`src/rtl/adda_bram_arbiter_if.sv`:
```
// Request/ack/read-data bundle for both converter engines plus the BRAM port B pins.
// The slave modport is the arbiter's view; master is the engines/BRAM side.
interface adda_bram_arbiter_if;
  logic        m0_req;
  logic        m0_wr;
  logic [31:0] m0_addr;
  logic [31:0] m0_wdata;
  logic [3:0]  m0_be;
  logic        m0_ack;
  logic        m0_err;
  logic        m0_rvalid;

  logic        m1_req;
  logic        m1_wr;
  logic [31:0] m1_addr;
  logic [31:0] m1_wdata;
  logic [3:0]  m1_be;
  logic        m1_ack;
  logic        m1_err;
  logic        m1_rvalid;

  logic [31:0] m_rdata;

  logic        bram_en_b;
  logic [3:0]  bram_wen_b;
  logic [31:0] bram_addr_b;
  logic [31:0] bram_dout_b;
  logic [31:0] bram_din_b;

  modport slave (
    input  m0_req, m0_wr, m0_addr, m0_wdata, m0_be,
    input  m1_req, m1_wr, m1_addr, m1_wdata, m1_be,
    input  bram_din_b,
    output m0_ack, m0_err, m0_rvalid,
    output m1_ack, m1_err, m1_rvalid,
    output m_rdata,
    output bram_en_b, bram_wen_b, bram_addr_b, bram_dout_b
  );

  modport master (
    output m0_req, m0_wr, m0_addr, m0_wdata, m0_be,
    output m1_req, m1_wr, m1_addr, m1_wdata, m1_be,
    output bram_din_b,
    input  m0_ack, m0_err, m0_rvalid,
    input  m1_ack, m1_err, m1_rvalid,
    input  m_rdata,
    input  bram_en_b, bram_wen_b, bram_addr_b, bram_dout_b
  );
endinterface

```
`src/rtl/adda_bram_arbiter.sv`:
```
// Round-robin arbiter for BRAM port B between ADC (m0) and DAC (m1) engines; reads return 2 cycles after Req.
// Define ADDA_ARB_FIXED_PRIO_EN to give master 0 fixed priority instead of round-robin.
module adda_bram_arbiter #(
  parameter logic [31:0] C_BASEADDR    = 32'h0000_0000,
  parameter logic [31:0] C_MEMSIZE     = 32'h0001_0000,
  parameter int          C_PORT_DWIDTH = 32,
  parameter int          C_NUM_WE      = 4
) (
  input  logic                clk,
  input  logic                rst_n,
  adda_bram_arbiter_if.slave  bus
);

  typedef enum logic [1:0] {
    IDLE   = 2'd0,
    ISSUE0 = 2'd1,
    ISSUE1 = 2'd2
  } state_t;

  state_t                     state;
  logic                       elig0;
  logic                       elig1;
  logic                       grant0;
  logic                       grant1;
  logic                       grant_any;
  logic                       sel_wr;
  logic [31:0]                sel_addr;
  logic [C_PORT_DWIDTH-1:0]   sel_wdata;
  logic [C_NUM_WE-1:0]        sel_be;
  logic [31:0]                offset;
  logic                       in_range;
  logic                       rd_pend0;
  logic                       rd_pend1;

  // A master sitting in its own issue cycle still holds Req; masking it here
  // prevents granting the same request twice.
  assign elig0 = bus.m0_req && (state != ISSUE0);
  assign elig1 = bus.m1_req && (state != ISSUE1);

`ifdef ADDA_ARB_FIXED_PRIO_EN
  assign grant0 = elig0;
  assign grant1 = elig1 && !elig0;
`else
  logic last_grant;  // 1: master 1 was granted last, so master 0 wins a tie

  assign grant0 = elig0 && (!elig1 || last_grant);
  assign grant1 = elig1 && (!elig0 || !last_grant);
`endif

  assign grant_any = grant0 || grant1;

  assign sel_wr    = grant1 ? bus.m1_wr    : bus.m0_wr;
  assign sel_addr  = grant1 ? bus.m1_addr  : bus.m0_addr;
  assign sel_wdata = grant1 ? bus.m1_wdata : bus.m0_wdata;
  assign sel_be    = grant1 ? bus.m1_be    : bus.m0_be;

  // Unsigned wrap makes addresses below the base land far above the window.
  assign offset   = sel_addr - C_BASEADDR;
  assign in_range = offset < C_MEMSIZE;

  // BRAM port B has a registered output, so read data lines up with RValid.
  assign bus.m_rdata = bus.bram_din_b;

  always_ff @(posedge clk or negedge rst_n) begin
    if (!rst_n) begin
      state           <= IDLE;
`ifndef ADDA_ARB_FIXED_PRIO_EN
      last_grant      <= 1'b1;
`endif
      bus.m0_ack      <= 1'b0;
      bus.m1_ack      <= 1'b0;
      bus.m0_err      <= 1'b0;
      bus.m1_err      <= 1'b0;
      bus.m0_rvalid   <= 1'b0;
      bus.m1_rvalid   <= 1'b0;
      bus.bram_en_b   <= 1'b0;
      bus.bram_wen_b  <= '0;
      bus.bram_addr_b <= '0;
      bus.bram_dout_b <= '0;
      rd_pend0        <= 1'b0;
      rd_pend1        <= 1'b0;
    end else begin
      if (grant0) begin
        state <= ISSUE0;
      end else if (grant1) begin
        state <= ISSUE1;
      end else begin
        state <= IDLE;
      end

`ifndef ADDA_ARB_FIXED_PRIO_EN
      if (grant0) begin
        last_grant <= 1'b0;
      end else if (grant1) begin
        last_grant <= 1'b1;
      end
`endif

      bus.m0_ack      <= grant0;
      bus.m1_ack      <= grant1;
      bus.m0_err      <= grant0 && !in_range;
      bus.m1_err      <= grant1 && !in_range;

      bus.bram_en_b   <= grant_any && in_range;
      bus.bram_wen_b  <= (grant_any && in_range && sel_wr) ? sel_be : '0;
      bus.bram_addr_b <= grant_any ? {sel_addr[31:2], 2'b00} : '0;
      bus.bram_dout_b <= grant_any ? sel_wdata : '0;

      rd_pend0        <= grant0 && in_range && !sel_wr;
      rd_pend1        <= grant1 && in_range && !sel_wr;
      bus.m0_rvalid   <= rd_pend0;
      bus.m1_rvalid   <= rd_pend1;
    end
  end

endmodule

```
`src/flat_wrapper.sv`:
```
// flat-port wrapper written by rule: the top's interface ports become plain ports
module adda_bram_arbiter_flat 
#(
  parameter logic [31:0] C_BASEADDR    = 32'h0000_0000,
  parameter logic [31:0] C_MEMSIZE     = 32'h0001_0000,
  parameter int          C_PORT_DWIDTH = 32,
  parameter int          C_NUM_WE      = 4
)
  (clk, rst_n, bus_m0_req, bus_m0_wr, bus_m0_addr, bus_m0_wdata, bus_m0_be, bus_m1_req, bus_m1_wr, bus_m1_addr, bus_m1_wdata, bus_m1_be, bus_bram_din_b, bus_m0_ack, bus_m0_err, bus_m0_rvalid, bus_m1_ack, bus_m1_err, bus_m1_rvalid, bus_m_rdata, bus_bram_en_b, bus_bram_wen_b, bus_bram_addr_b, bus_bram_dout_b);
  adda_bram_arbiter_if bus_i ();
  input  logic clk;
  input  logic rst_n;
  input wire logic [$bits(bus_i.m0_req)-1:0] bus_m0_req;
  input wire logic [$bits(bus_i.m0_wr)-1:0] bus_m0_wr;
  input wire logic [$bits(bus_i.m0_addr)-1:0] bus_m0_addr;
  input wire logic [$bits(bus_i.m0_wdata)-1:0] bus_m0_wdata;
  input wire logic [$bits(bus_i.m0_be)-1:0] bus_m0_be;
  input wire logic [$bits(bus_i.m1_req)-1:0] bus_m1_req;
  input wire logic [$bits(bus_i.m1_wr)-1:0] bus_m1_wr;
  input wire logic [$bits(bus_i.m1_addr)-1:0] bus_m1_addr;
  input wire logic [$bits(bus_i.m1_wdata)-1:0] bus_m1_wdata;
  input wire logic [$bits(bus_i.m1_be)-1:0] bus_m1_be;
  input wire logic [$bits(bus_i.bram_din_b)-1:0] bus_bram_din_b;
  output wire logic [$bits(bus_i.m0_ack)-1:0] bus_m0_ack;
  output wire logic [$bits(bus_i.m0_err)-1:0] bus_m0_err;
  output wire logic [$bits(bus_i.m0_rvalid)-1:0] bus_m0_rvalid;
  output wire logic [$bits(bus_i.m1_ack)-1:0] bus_m1_ack;
  output wire logic [$bits(bus_i.m1_err)-1:0] bus_m1_err;
  output wire logic [$bits(bus_i.m1_rvalid)-1:0] bus_m1_rvalid;
  output wire logic [$bits(bus_i.m_rdata)-1:0] bus_m_rdata;
  output wire logic [$bits(bus_i.bram_en_b)-1:0] bus_bram_en_b;
  output wire logic [$bits(bus_i.bram_wen_b)-1:0] bus_bram_wen_b;
  output wire logic [$bits(bus_i.bram_addr_b)-1:0] bus_bram_addr_b;
  output wire logic [$bits(bus_i.bram_dout_b)-1:0] bus_bram_dout_b;
  assign bus_i.m0_req = bus_m0_req;
  assign bus_i.m0_wr = bus_m0_wr;
  assign bus_i.m0_addr = bus_m0_addr;
  assign bus_i.m0_wdata = bus_m0_wdata;
  assign bus_i.m0_be = bus_m0_be;
  assign bus_i.m1_req = bus_m1_req;
  assign bus_i.m1_wr = bus_m1_wr;
  assign bus_i.m1_addr = bus_m1_addr;
  assign bus_i.m1_wdata = bus_m1_wdata;
  assign bus_i.m1_be = bus_m1_be;
  assign bus_i.bram_din_b = bus_bram_din_b;
  assign bus_m0_ack = bus_i.m0_ack;
  assign bus_m0_err = bus_i.m0_err;
  assign bus_m0_rvalid = bus_i.m0_rvalid;
  assign bus_m1_ack = bus_i.m1_ack;
  assign bus_m1_err = bus_i.m1_err;
  assign bus_m1_rvalid = bus_i.m1_rvalid;
  assign bus_m_rdata = bus_i.m_rdata;
  assign bus_bram_en_b = bus_i.bram_en_b;
  assign bus_bram_wen_b = bus_i.bram_wen_b;
  assign bus_bram_addr_b = bus_i.bram_addr_b;
  assign bus_bram_dout_b = bus_i.bram_dout_b;
  adda_bram_arbiter #(.C_BASEADDR(C_BASEADDR), .C_MEMSIZE(C_MEMSIZE), .C_PORT_DWIDTH(C_PORT_DWIDTH), .C_NUM_WE(C_NUM_WE)) u_core (.clk(clk), .rst_n(rst_n), .bus(bus_i));
endmodule
```
`config.mk`:
```
export PLATFORM = asap7
export DESIGN_NAME = adda_bram_arbiter_flat
export DESIGN_NICKNAME = d
export VERILOG_FILES = /design/src/rtl/adda_bram_arbiter_if.sv /design/src/rtl/adda_bram_arbiter.sv /design/src/flat_wrapper.sv
export SDC_FILE = /design/constraint.sdc
export NUM_CORES = 1
export LEC_CHECK = 0
export BUFFER_PORTS_ARGS = -buffer_cell BUFx2_ASAP7_75t_R
export CAP_MARGIN = 40
export CORE_AREA = 1 1 12.4 12.6
export CORNER = TC
export DETAILED_ROUTE_END_ITERATION = 6
export DIE_AREA = 0 0 13.4 13.6
export PLACE_DENSITY = 0.76
export SLEW_MARGIN = 20
export SYNTH_ARGS = -nofsm -noshare
export SYNTH_HDL_FRONTEND = slang
export SYNTH_SLANG_ARGS = --single-unit
```
`constraint.sdc`:
```
# times in ps, capacitances in fF
create_clock -name clk -period 300 [get_ports clk]
set_input_delay 30 -clock clk [delete_from_list [all_inputs] [get_ports clk]]
set_output_delay 30 -clock clk [all_outputs]
set_load 3 [all_outputs]
```
**Word-level counts from Yosys, hierarchy flattened**

Cells that the tools add are included.

- Magnitude comparators: 1
- Equal/unequal tests: 2
- Muxes and demuxes: 11
- Reductions and logical operators: 21

Operators by type and width:

| operator | count |
|---|---|
| $mux W32 | 4 |
| $lt A32 B17 Y1 const B | 1 |
| $logic_and A1 B1 Y1 | 12 |
| $mux W4 | 2 |
| $logic_not A1 Y1 | 5 |
| $mux W2 | 2 |
| $logic_or A1 B1 Y1 | 3 |
| $mux W1 | 3 |
| $ne A2 B1 Y1 const B | 1 |
| $ne A2 B2 Y1 const B | 1 |
| $reduce_bool A2 Y1 | 1 |

- Bits in registers: 80
- Bits of input ports: 174
- Output and inout port bits: 107
- Word-level logic and storage cells: 49

**Depth between registers and ports, before layout**

Gate-level depths: netlist (run 1).

- Depth in word-level cells: 10
- Mapped depth: 8
- Gate-level depth less buffers: 6

**Least setup slack after synthesis (run 1)**

No wires, ideal clock.

- Path type: register to register
- Start: reg, netlist name u_core.bus.m1_ack
- End: reg, netlist name u_core.bus.bram_wen_b[0]
- Library setup time: 22.3 ps
- Data arrival time: 256.2 ps
- Data required time: 277.7 ps
- Setup slack: 21.5 ps
- Cell stages (with the launch flop): 6
- Path buffers: 0
- Clock period less this slack: 278.5 ps
- Cell sequence: DFFASRHQNx1 -> INVx4 -> OA211x2 -> OR5x1 -> AOI22x1 -> AND4x2

==> flow_metrics.tcl, run 1 <==
set metrics [dict create \
    status "completed" \
    nNetsFinal 924 \
    fp.dieH_um 13.6 \
    power_mw 0.909 \
    ys_seq_elements 76 \
    regMostFlops "u_core.bus.bram_dout_b" \
    ys_seq_area_frac 0.566 \
    vias 4975 \
    p_int_mw 0.584 \
    fin_util 0.633 \
    period_share 0.972 \
    cts_buffers 9 \
    yosys_warnings 1 \
    worstSetupPathType "reg -> reg" \
    p_sw_mw 0.325 \
    synthDistinctLibCells 26 \
    drt-initial-drc-count 67 \
    regToRegSetupSlack_ps 8 \
    die_area_um2 182 \
    grt_max_degree 31 \
    max_cap_violations 0 \
    synth_area_um2 50.9 \
    antenna_left 0 \
    diodes 0 \
    required_ps 345 \
    synthCells 353 \
    cts.sinks 76 \
    row_count 42 \
    p_leak_nw 55.8 \
    place_hpwl_mm 1.06 \
    slew_headroom 0.692 \
    pwr-share-seq 0.353 \
    slowest_delay_ps 79 \
    path_clk_slew_ps 25 \
    root_buffer "BUFx4" \
    startpoint_type "register" \
    syn2layout_area_growth_pct 59.9 \
    finalHoldViolCount 0 \
    grt-ovfl-total 0 \
    timing.fmax_ghz 3.43 \
    grtUsageTotal 0.0997 \
    hold_path_class "in -> reg" \
    die_x_um 13.4 \
    finClkSkew_ps 3.70 \
    finalCriticalPeriod_ps 292 \
    drt_pass1_iterations 4 \
    rsz0062_at_grt "false" \
    cts_resized 0 \
    htreeDepth 3 \
    crit_chain "OA21x2 -> NAND2x1 -> BUFx3 -> AO21x1 -> AND4x2" \
    largest_reg_flops 32 \
    cts_tree "done" \
    drt_wl_total_mm 1.51 \
    clockBufferDepth 2 \
    start_util 0.396 \
    p_per_area_nw_per_um2 11200 \
    setup_viol 0 \
    path_max_fanout 21 \
    clock_power_share 0.208 \
    syn_avg_cell_area_um2 0.144 \
    grt_first_pass_wirelength_mm 2.29 \
    ioPinCount 281 \
    globalplace.congestion 0.557 \
    pwr-share-comb 0.439 \
    route.detailed.drc 0 \
    wire_per_inst_um 1.80 \
    cp-end-kind "register" \
    switching_share 0.358 \
    reg_top3 "u_core.bus.bram_dout_b (32), u_core.bus.bram_addr_b (30), u_core.bus.bram_wen_b (4)" \
    tightest_slew_ps 98.6 \
    cp_data_arrival_time_ps 336 \
    grt_pass1_vias 4969 \
    tns_ps 0 \
    vdd.ir_drop.worst_v 0.00391 \
    slew_viol_final 0 \
    viasPerCell 5.94 \
    clock_latency_ps 62 \
    drive_gt1_frac 0.562 \
    core-area_um2 129 \
    cp_slowest_cell "DFFASRHQNx1" \
    io_buffer_count 210 \
]
path summary, 6_finish.rpt:
path                              startpoint                         end  cells after the start
setup reg to reg           u_core.bus.m1_ack    u_core.bus.bram_wen_b[3]                      5
setup / recovery           u_core.bus.m1_ack    u_core.bus.bram_wen_b[3]                      5
max in group asynchronous              rst_n  u_core.bus.bram_addr_b[21]                      5
hold / removal              bus_m1_wdata[22]  u_core.bus.bram_dout_b[22]                      3
hold reg to reg              u_core.rd_pend0        u_core.bus.m0_rvalid                      1
min in group asynchronous              rst_n           u_core.last_grant                      4
layout by cell type (no fill, tap or decap), drive strengths merged:
| cell type | instances |
|---|---|
| AO32 | 46 |
| DFFASRHQN | 76 |
| AOI22 | 2 |
| NAND2 | 2 |
| AO21 | 12 |
| AND2 | 17 |
| BUF | 379 |
| NOR2 | 2 |
| TIEHI | 76 |
| OAI21 | 1 |
| OR3 | 3 |
| AOI21 | 2 |
| OR4 | 6 |
| AND3 | 22 |
| TIELO | 2 |
| INV | 83 |
| AND4 | 4 |
| AO211 | 1 |
| OA21 | 15 |
| OR5 | 2 |
| OA211 | 1 |
routing by layer:
metal	up-vias	GRT usage	wire length, um
M1	1865	-	-
M2	2507	0.186	462
M3	419	0.202	716
M4	170	0.0499	201
M5	14	0.0527	121
M6	0	0.00280	3
M7	-	0	0
repair_timing:
action / 4_1_cts / 5_1_grt
endpoints found under the setup margin: 0 / 4
hold buffers: 128 / 13
hold endpoints to repair: 78 / 13
setup buffers: 0 / 2
metrics by stage:
step	hold slack [ps]	worst slack [ps]	cell area, um2	cells
after floorplan	3.33	21.5	54.2	429
after global placement	47.2	9.36	69.1	679
after detailed placement	47.1	0.922	69.1	679
after CTS	0.00445	0.681	80.1	822
after global routing	-0.0206	1.01	81.4	838
final	3.41	8.33	81.4	838
cell usage after synthesis:
library cell   n  share of area
AO32x1        46           0.11
AO211x2        1         0.0046
BUFx3          2         0.0034
AND4x2         4         0.0092
INVx1         77          0.066
TIELOx1        1        0.00086
DFFASRHQNx1   76           0.57
AND2x2        17          0.029
NAND2x1        2         0.0034
AND3x2         1         0.0020
NOR2x1         2         0.0034
INVx2          1         0.0011
AND3x1        21          0.036
OR3x1          3         0.0052
AO21x1        12          0.021
OA21x2        15          0.030
OR4x1          6          0.012
AOI22x1        1         0.0029
INVx4          1         0.0017
OA211x2        1         0.0023
INVx3          1         0.0014
OR5x1          2         0.0046
TIEHIx1        1        0.00086
BUFx2         56          0.080
AOI21x1        2         0.0046
OAI21x1        1         0.0023
worst max-delay path: cells and delay by family (launching register included):
family | cells | cell delay, ps
AND/OR/NAND/NOR | 2 | 67
buffers and inverters | 1 | 40
AO/OA/AOI/OAI | 2 | 82
flip-flops | 1 | 79
kinds of logic (layout without fill, tap and decap cells):
| logic type | after synthesis | in the layout | synth area share |
|---|---|---|---|
| DFF | 76 | 76 | 0.566 |
| other | 2 | 78 | 0.00172 |
| buffers and inverters | 138 | 462 | 0.154 |
| and+or+nand+nor | 58 | 58 | 0.105 |
| AOI/OAI and AO/OA | 79 | 80 | 0.173 |
cell type report:
class,count,area (um2)
clock buffer,12,1.37
clock inverter,3,0.248
fill,643,47.2
inverter,80,3.59
multi-input combinational,138,14.3
sequential,76,28.8
tap,84,2.45
tie,78,3.41
timing repair buffer,367,27.2
power by group through the flow:
stage	registers [mW]	clock network, mW	logic [mW]
global placement	0.328	0	0.330
CTS	0.322	0.191	0.389
floorplan	0.327	0	0.231
finish	0.321	0.189	0.399
detailed placement	0.329	0	0.333
global route	0.323	0.201	0.418
Power figures use the tool's default switching activity.
==> run 2, diff against run 1 <==
--- a/config.mk
+++ b/config.mk
@@ -8,9 +8,11 @@
 export BUFFER_PORTS_ARGS = -buffer_cell BUFx2_ASAP7_75t_R
 export CAP_MARGIN = 40
-export CORE_AREA = 1 1 12.4 12.6
+export CELL_PAD_IN_SITES_DETAIL_PLACEMENT = 1
+export CELL_PAD_IN_SITES_GLOBAL_PLACEMENT = 2
+export CORE_AREA = 1 1 15.4 15.6
 export CORNER = TC
 export DETAILED_ROUTE_END_ITERATION = 6
-export DIE_AREA = 0 0 13.4 13.6
-export PLACE_DENSITY = 0.76
+export DIE_AREA = 0 0 16.4 16.6
+export PLACE_DENSITY_LB_ADDON = 0.1
 export SLEW_MARGIN = 20
 export SYNTH_ARGS = -nofsm -noshare
==> constraint.sdc (replaced) <==
# times in ps, capacitances in fF
create_clock -name clk -period 300 [get_ports clk]
set_input_delay 60 -clock clk [delete_from_list [all_inputs] [get_ports clk]]
set_output_delay 60 -clock clk [all_outputs]
set_load 3 [all_outputs]
==> run 2 against run 1 <==
Critical path depth down 1. Register-to-register slack about the same. Combinational power down 15%. Clock-buffer cell count is 3 higher. Non-clock buffer count fell by 141. Design area is 12% lower. Total power shrank 2.6%. Routed wire length is 1.1% lower. Via count is 16% lower. Clock power rose by 20%. Critical path type unchanged.
==> flow_metrics.tcl, run 2 (synthesis gave the netlist of run 1 again) <==
set metrics [dict create \
    reg2reg_from "u_core.bus.m1_ack" \
    nNetsFinal 782 \
    ioPinCount 281 \
    place_inst 702 \
    power_mw 0.886 \
    startpoint_type "register" \
    slew_viol_final 0 \
    final_common_cell "BUFx2" \
    required_ps 344 \
    start_util 0.248 \
    stdcell_count 719 \
    wl_m3_um 639 \
    io_buffer_count 210 \
    route.detailed.drc 0 \
    cts_tree "done" \
    path_clk_slew_ps 24 \
    setup_ws_ps 8.96 \
    cts_resized 0 \
    path_max_fanout 49 \
    core-area_um2 206 \
    drt_pass1_iterations 2 \
    grtUsageTotal 0.0657 \
    fin_util 0.350 \
    rsz0062_at_grt "false" \
    cp_data_arrival_time_ps 335 \
    setup_viol 0 \
    worstSetupPathType "reg -> reg" \
    finalHoldViolCount 0 \
    viasPerCell 5.84 \
    dpl_cell_area_um2 69.8 \
    row_count 53 \
    vdd.ir_drop.worst_v 0.00216 \
    grt-ovfl-total 0 \
    max_cap_violations 0 \
    diodes 0 \
    n_fill_cell 1278 \
    seqCellArea_um2 28.8 \
    hp-start "bus_m0_wdata[19]" \
    finalCriticalPeriod_ps 291 \
    reg2reg_depth 4 \
    dp_slack_ps 7.04 \
    fp.dieH_um 16.6 \
    crit_path_end "u_core.bus.bram_dout_b[13]" \
    syn2layout_area_growth_pct 41.4 \
    place_hpwl_mm 1.21 \
    slew_headroom 0.644 \
    cts.sinks 76 \
    layout_common_cells "212 x BUFx2, 77 x INVx1, 76 x DFFASRHQNx1, 76 x TIEHIx1, 46 x AO32x1" \
    p_leak_nw 46.2 \
    regToRegSetupSlack_ps 9 \
    cp-end-kind "register" \
    clock_latency_ps 63 \
    post-cts-setup-buffer-count 0 \
    cp_slowest_cell "DFFASRHQNx1" \
    vias 4196 \
    reg_top3 "u_core.bus.bram_dout_b (32), u_core.bus.bram_addr_b (30), u_core.bus.bram_wen_b (4)" \
    multi_input_area_um2 14.1 \
    wl_m2_um 535 \
    regMostFlops "u_core.bus.bram_dout_b" \
    antenna_left 0 \
    timing.fmax_ghz 3.44 \
    hold_path_class "in -> reg" \
    slowest_delay_ps 86 \
    drt_wl_total_mm 1.49 \
    wire_per_inst_um 2.07 \
    htreeDepth 3 \
    root_buffer "BUFx4" \
    crit_chain "OA21x2 -> AOI21x1 -> BUFx6f -> AO32x1" \
    drt-initial-drc-count 75 \
    period_share 0.970 \
    p_per_area_nw_per_um2 12300 \
    grt_pass1_vias 4243 \
    die_area_um2 272 \
    clockBufferDepth 2 \
    finClkSkew_ps 4.09 \
    cts_buffers 9 \
    tns_ps 0 \
    grt_max_degree 50 \
    r2r_end "u_core.bus.bram_dout_b[13]" \
    status "completed" \
    globalplace.congestion 0.533 \
    holdWs_ps 12.2 \
    m4_wirelength_um 172 \
    final_area_um2 72.0 \
    startpoint "u_core.bus.m1_ack" \
    grt_first_pass_wirelength_mm 2.20 \
    largest_reg_flops 32 \
    drive_gt1_frac 0.463 \
    die_x_um 16.4 \
    tightest_slew_ps 114 \
]
-- run 2: cell types whose count changed in the layout (fill, tap and decap cells not counted), sizes merged --
cell,delta
AOI22,-1
BUF,-138
INV,-2
-- run 2: routing by layer --
metal / share of wire / track usage / vias to the layer above
M1: - / - / 1579
M2: 0.36 / 0.134 / 2136
M3: 0.43 / 0.119 / 282
M4: 0.12 / 0.0304 / 185
M5: 0.094 / 0.0428 / 14
M6: 0.00067 / 0.00165 / 0
M7: 0 / 0 / -
-- run 2: cell type report --
cell class / count / area share
well taps: 106 / 0.0429
tie cells: 78 / 0.0474
clock buffers: 15 / 0.0271
flip-flops and latches: 76 / 0.400
multi-input cells: 137 / 0.197
inverters: 80 / 0.0498
clock inverters: 1 / 0.00142
repair buffers: 226 / 0.234
-- run 2: what timing repair did --
item                                    4_1_cts  5_1_grt
hold endpoints to repair                     13        0
endpoints found under the setup margin        0        0
hold buffers                                  1        0
-- run 2: where the power goes --
group	switching (mW)	internal (mW)	total [mW]
Clock	0.103	0.123	0.226
Combinational	0.190	0.149	0.339
Sequential	0.0178	0.303	0.321
Total	0.311	0.575	0.886
-- run 2: how the worst min path moves through the flow --
stage / end / slack, ps / cells after the start
3_5_place_dp: u_core.bus.m0_rvalid / 48 / 1
4_1_cts: u_core.bus.bram_dout_b[19] / 9 / 2
5_1_grt: u_core.bus.bram_dout_b[0] / 5 / 2
6_report: u_core.bus.bram_dout_b[19] / 12 / 2
3_3_place_gp: u_core.bus.m1_rvalid / 48 / 1
2_1_floorplan: u_core.last_grant / 33 / 0
-- run 2: worst max-delay path, delay by kind of cell (launching register included) --
kind,cells,cell delay (ps)
buf+inv,1,27
flops,1,86
compound gates,3,126
==> run 3, diff against run 2 <==
CORE_AREA = 1 1 17.6 13.7   (was 1 1 15.4 15.6)
DIE_AREA = 0 0 18.6 14.7   (was 0 0 16.4 16.6)
==> run 3 against run 2 <==
Sequential cell count unchanged. First-iteration DRC count grew 2.7%. Highest routed layer unchanged. Clock power down 11%. Register-to-register slack barely moved. Routed wire length up 1.7%. Global-route usage hardly changed. Clock-buffer cell count shrank 2.
==> flow_metrics.tcl, run 3 (synthesis gave the netlist of run 1 again) <==
set metrics [dict create \
    syn2layout_area_growth_pct 40.0 \
    grt_pass1_vias 4058 \
    core-area_um2 205 \
    pwr-share-seq 0.371 \
    ioPinCount 281 \
    largest_reg_flops 32 \
    required_ps 345 \
    seqCellArea_um2 28.8 \
    vdd.ir_drop.worst_v 0.00357 \
    status "completed" \
    p_per_area_nw_per_um2 12100 \
    start_util 0.248 \
    path_max_fanout 25 \
    place_hpwl_mm 1.22 \
    startpoint_type "register" \
    path_clk_slew_ps 23 \
    fp.dieH_um 14.7 \
    setup_ws_ps 10.2 \
    setup_viol 0 \
    clock_power_share 0.234 \
    switching_share 0.362 \
    finalHoldViolCount 0 \
    period_share 0.966 \
    wl_m3_um 600 \
    hold_path_class "in -> async" \
    final_area_um2 71.3 \
    cts_tree "done" \
    die_x_um 18.6 \
    io_buffer_count 210 \
    cts_buffers 9 \
    clock_latency_ps 63 \
    route.detailed.drc 0 \
    tns_ps 0 \
    die_area_um2 273 \
    row_count 46 \
    grt_first_pass_wirelength_mm 2.19 \
    max_cap_violations 0 \
    holdWs_ps 6.69 \
    antenna_left 0 \
    grt_max_degree 42 \
    cp-end-kind "register" \
    p_leak_nw 45.8 \
    nNetsFinal 782 \
    cts_hold_buf 0 \
    multi_input_area_um2 14.1 \
    reg_top3 "u_core.bus.bram_dout_b (32), u_core.bus.bram_addr_b (30), u_core.bus.bram_wen_b (4)" \
    finalCriticalPeriod_ps 290 \
    finClkSkew_ps 3.41 \
    p_int_mw 0.550 \
    final_common_cell "BUFx2" \
    regMostFlops "u_core.bus.bram_dout_b" \
    viasPerCell 6.03 \
    drt-initial-drc-count 77 \
    clockBufferDepth 2 \
    m4_wirelength_um 181 \
    n_fill_cell 1273 \
    drive_gt1_frac 0.462 \
    diodes 0 \
    pwr-share-comb 0.394 \
    reg2reg_depth 5 \
    wl_m2_um 602 \
    cts.sinks 76 \
    power_mw 0.864 \
    cp_data_arrival_time_ps 335 \
    layout_common_cells "211 x BUFx2, 77 x INVx1, 76 x DFFASRHQNx1, 76 x TIEHIx1, 46 x AO32x1" \
    timing.fmax_ghz 3.45 \
    slew_viol_final 0 \
    grtUsageTotal 0.0661 \
    wire_per_inst_um 2.15 \
    drt_wl_total_mm 1.51 \
    grt-ovfl-total 0 \
    dp_slack_ps 0.0633 \
    dpl_cell_area_um2 69.4 \
    rsz0062_at_grt "false" \
    tightest_slew_ps 110 \
    slew_headroom 0.656 \
    vias 4246 \
    htreeDepth 3 \
    p_sw_mw 0.313 \
    drt_pass1_iterations 3 \
    globalplace.congestion 0.541 \
    worstSetupPathType "reg -> reg" \
    root_buffer "BUFx4" \
]
run 3: layer usage:
| layer | part of all wire | up-vias | global-route usage |
|---|---|---|---|
| M1 | - | 1578 | - |
| M2 | 0.40 | 2172 | 0.148 |
| M3 | 0.40 | 324 | 0.111 |
| M4 | 0.12 | 154 | 0.0360 |
| M5 | 0.083 | 18 | 0.0335 |
| M6 | 0.0013 | 0 | 0.00209 |
| M7 | 0 | - | 0 |
run 3: timing repair:
item / in CTS / in global routing
resized for setup: 0 / 1
endpoints found under the setup margin: 0 / 24
setup buffers: 0 / 1
run 3: stage by stage:
stage | instances | utilization
2_1_floorplan | 429 | -
3_3_place_gp | 688 | 0.338
3_5_place_dp | 688 | 0.338
4_1_cts | 703 | 0.347
5_1_grt | 704 | 0.347
6_report | 704 | 0.347
run 3: area by class of cell:
cell class,count,share of cell area
tap,92,0.0377
multi-input combinational,137,0.198
clock buffer,13,0.0221
sequential,76,0.404
timing repair buffer,226,0.237
clock inverter,2,0.00266
inverter,80,0.0503
tie,78,0.0479
run 3: critical path, stage by stage (launching register included):
cell         delay, ps
DFFASRHQNx1         85
OA21x2              46
BUFx3               35
AOI21x1             21
BUFx3               39
AO32x1              40
run 3: worst paths after layout:
kind                                    from                    endpoint  slack [ps]
max reg2reg                u_core.bus.m1_ack  u_core.bus.bram_dout_b[13]          10
min in group clk            bus_m0_wdata[19]  u_core.bus.bram_dout_b[19]          12
min                                    rst_n             u_core.state[0]           7
max                        u_core.bus.m1_ack  u_core.bus.bram_dout_b[13]          10
max in group asynchronous              rst_n  u_core.bus.bram_addr_b[21]         209
min reg2reg                  u_core.rd_pend1        u_core.bus.m1_rvalid          45
run 3: power groups by stage:
stage	registers [mW]	logic (mW)	clock network, mW
floorplan	0.327	0.231	0
global placement	0.328	0.343	0
detailed placement	0.328	0.343	0
CTS	0.321	0.343	0.209
global route	0.323	0.360	0.218
finish	0.321	0.341	0.202
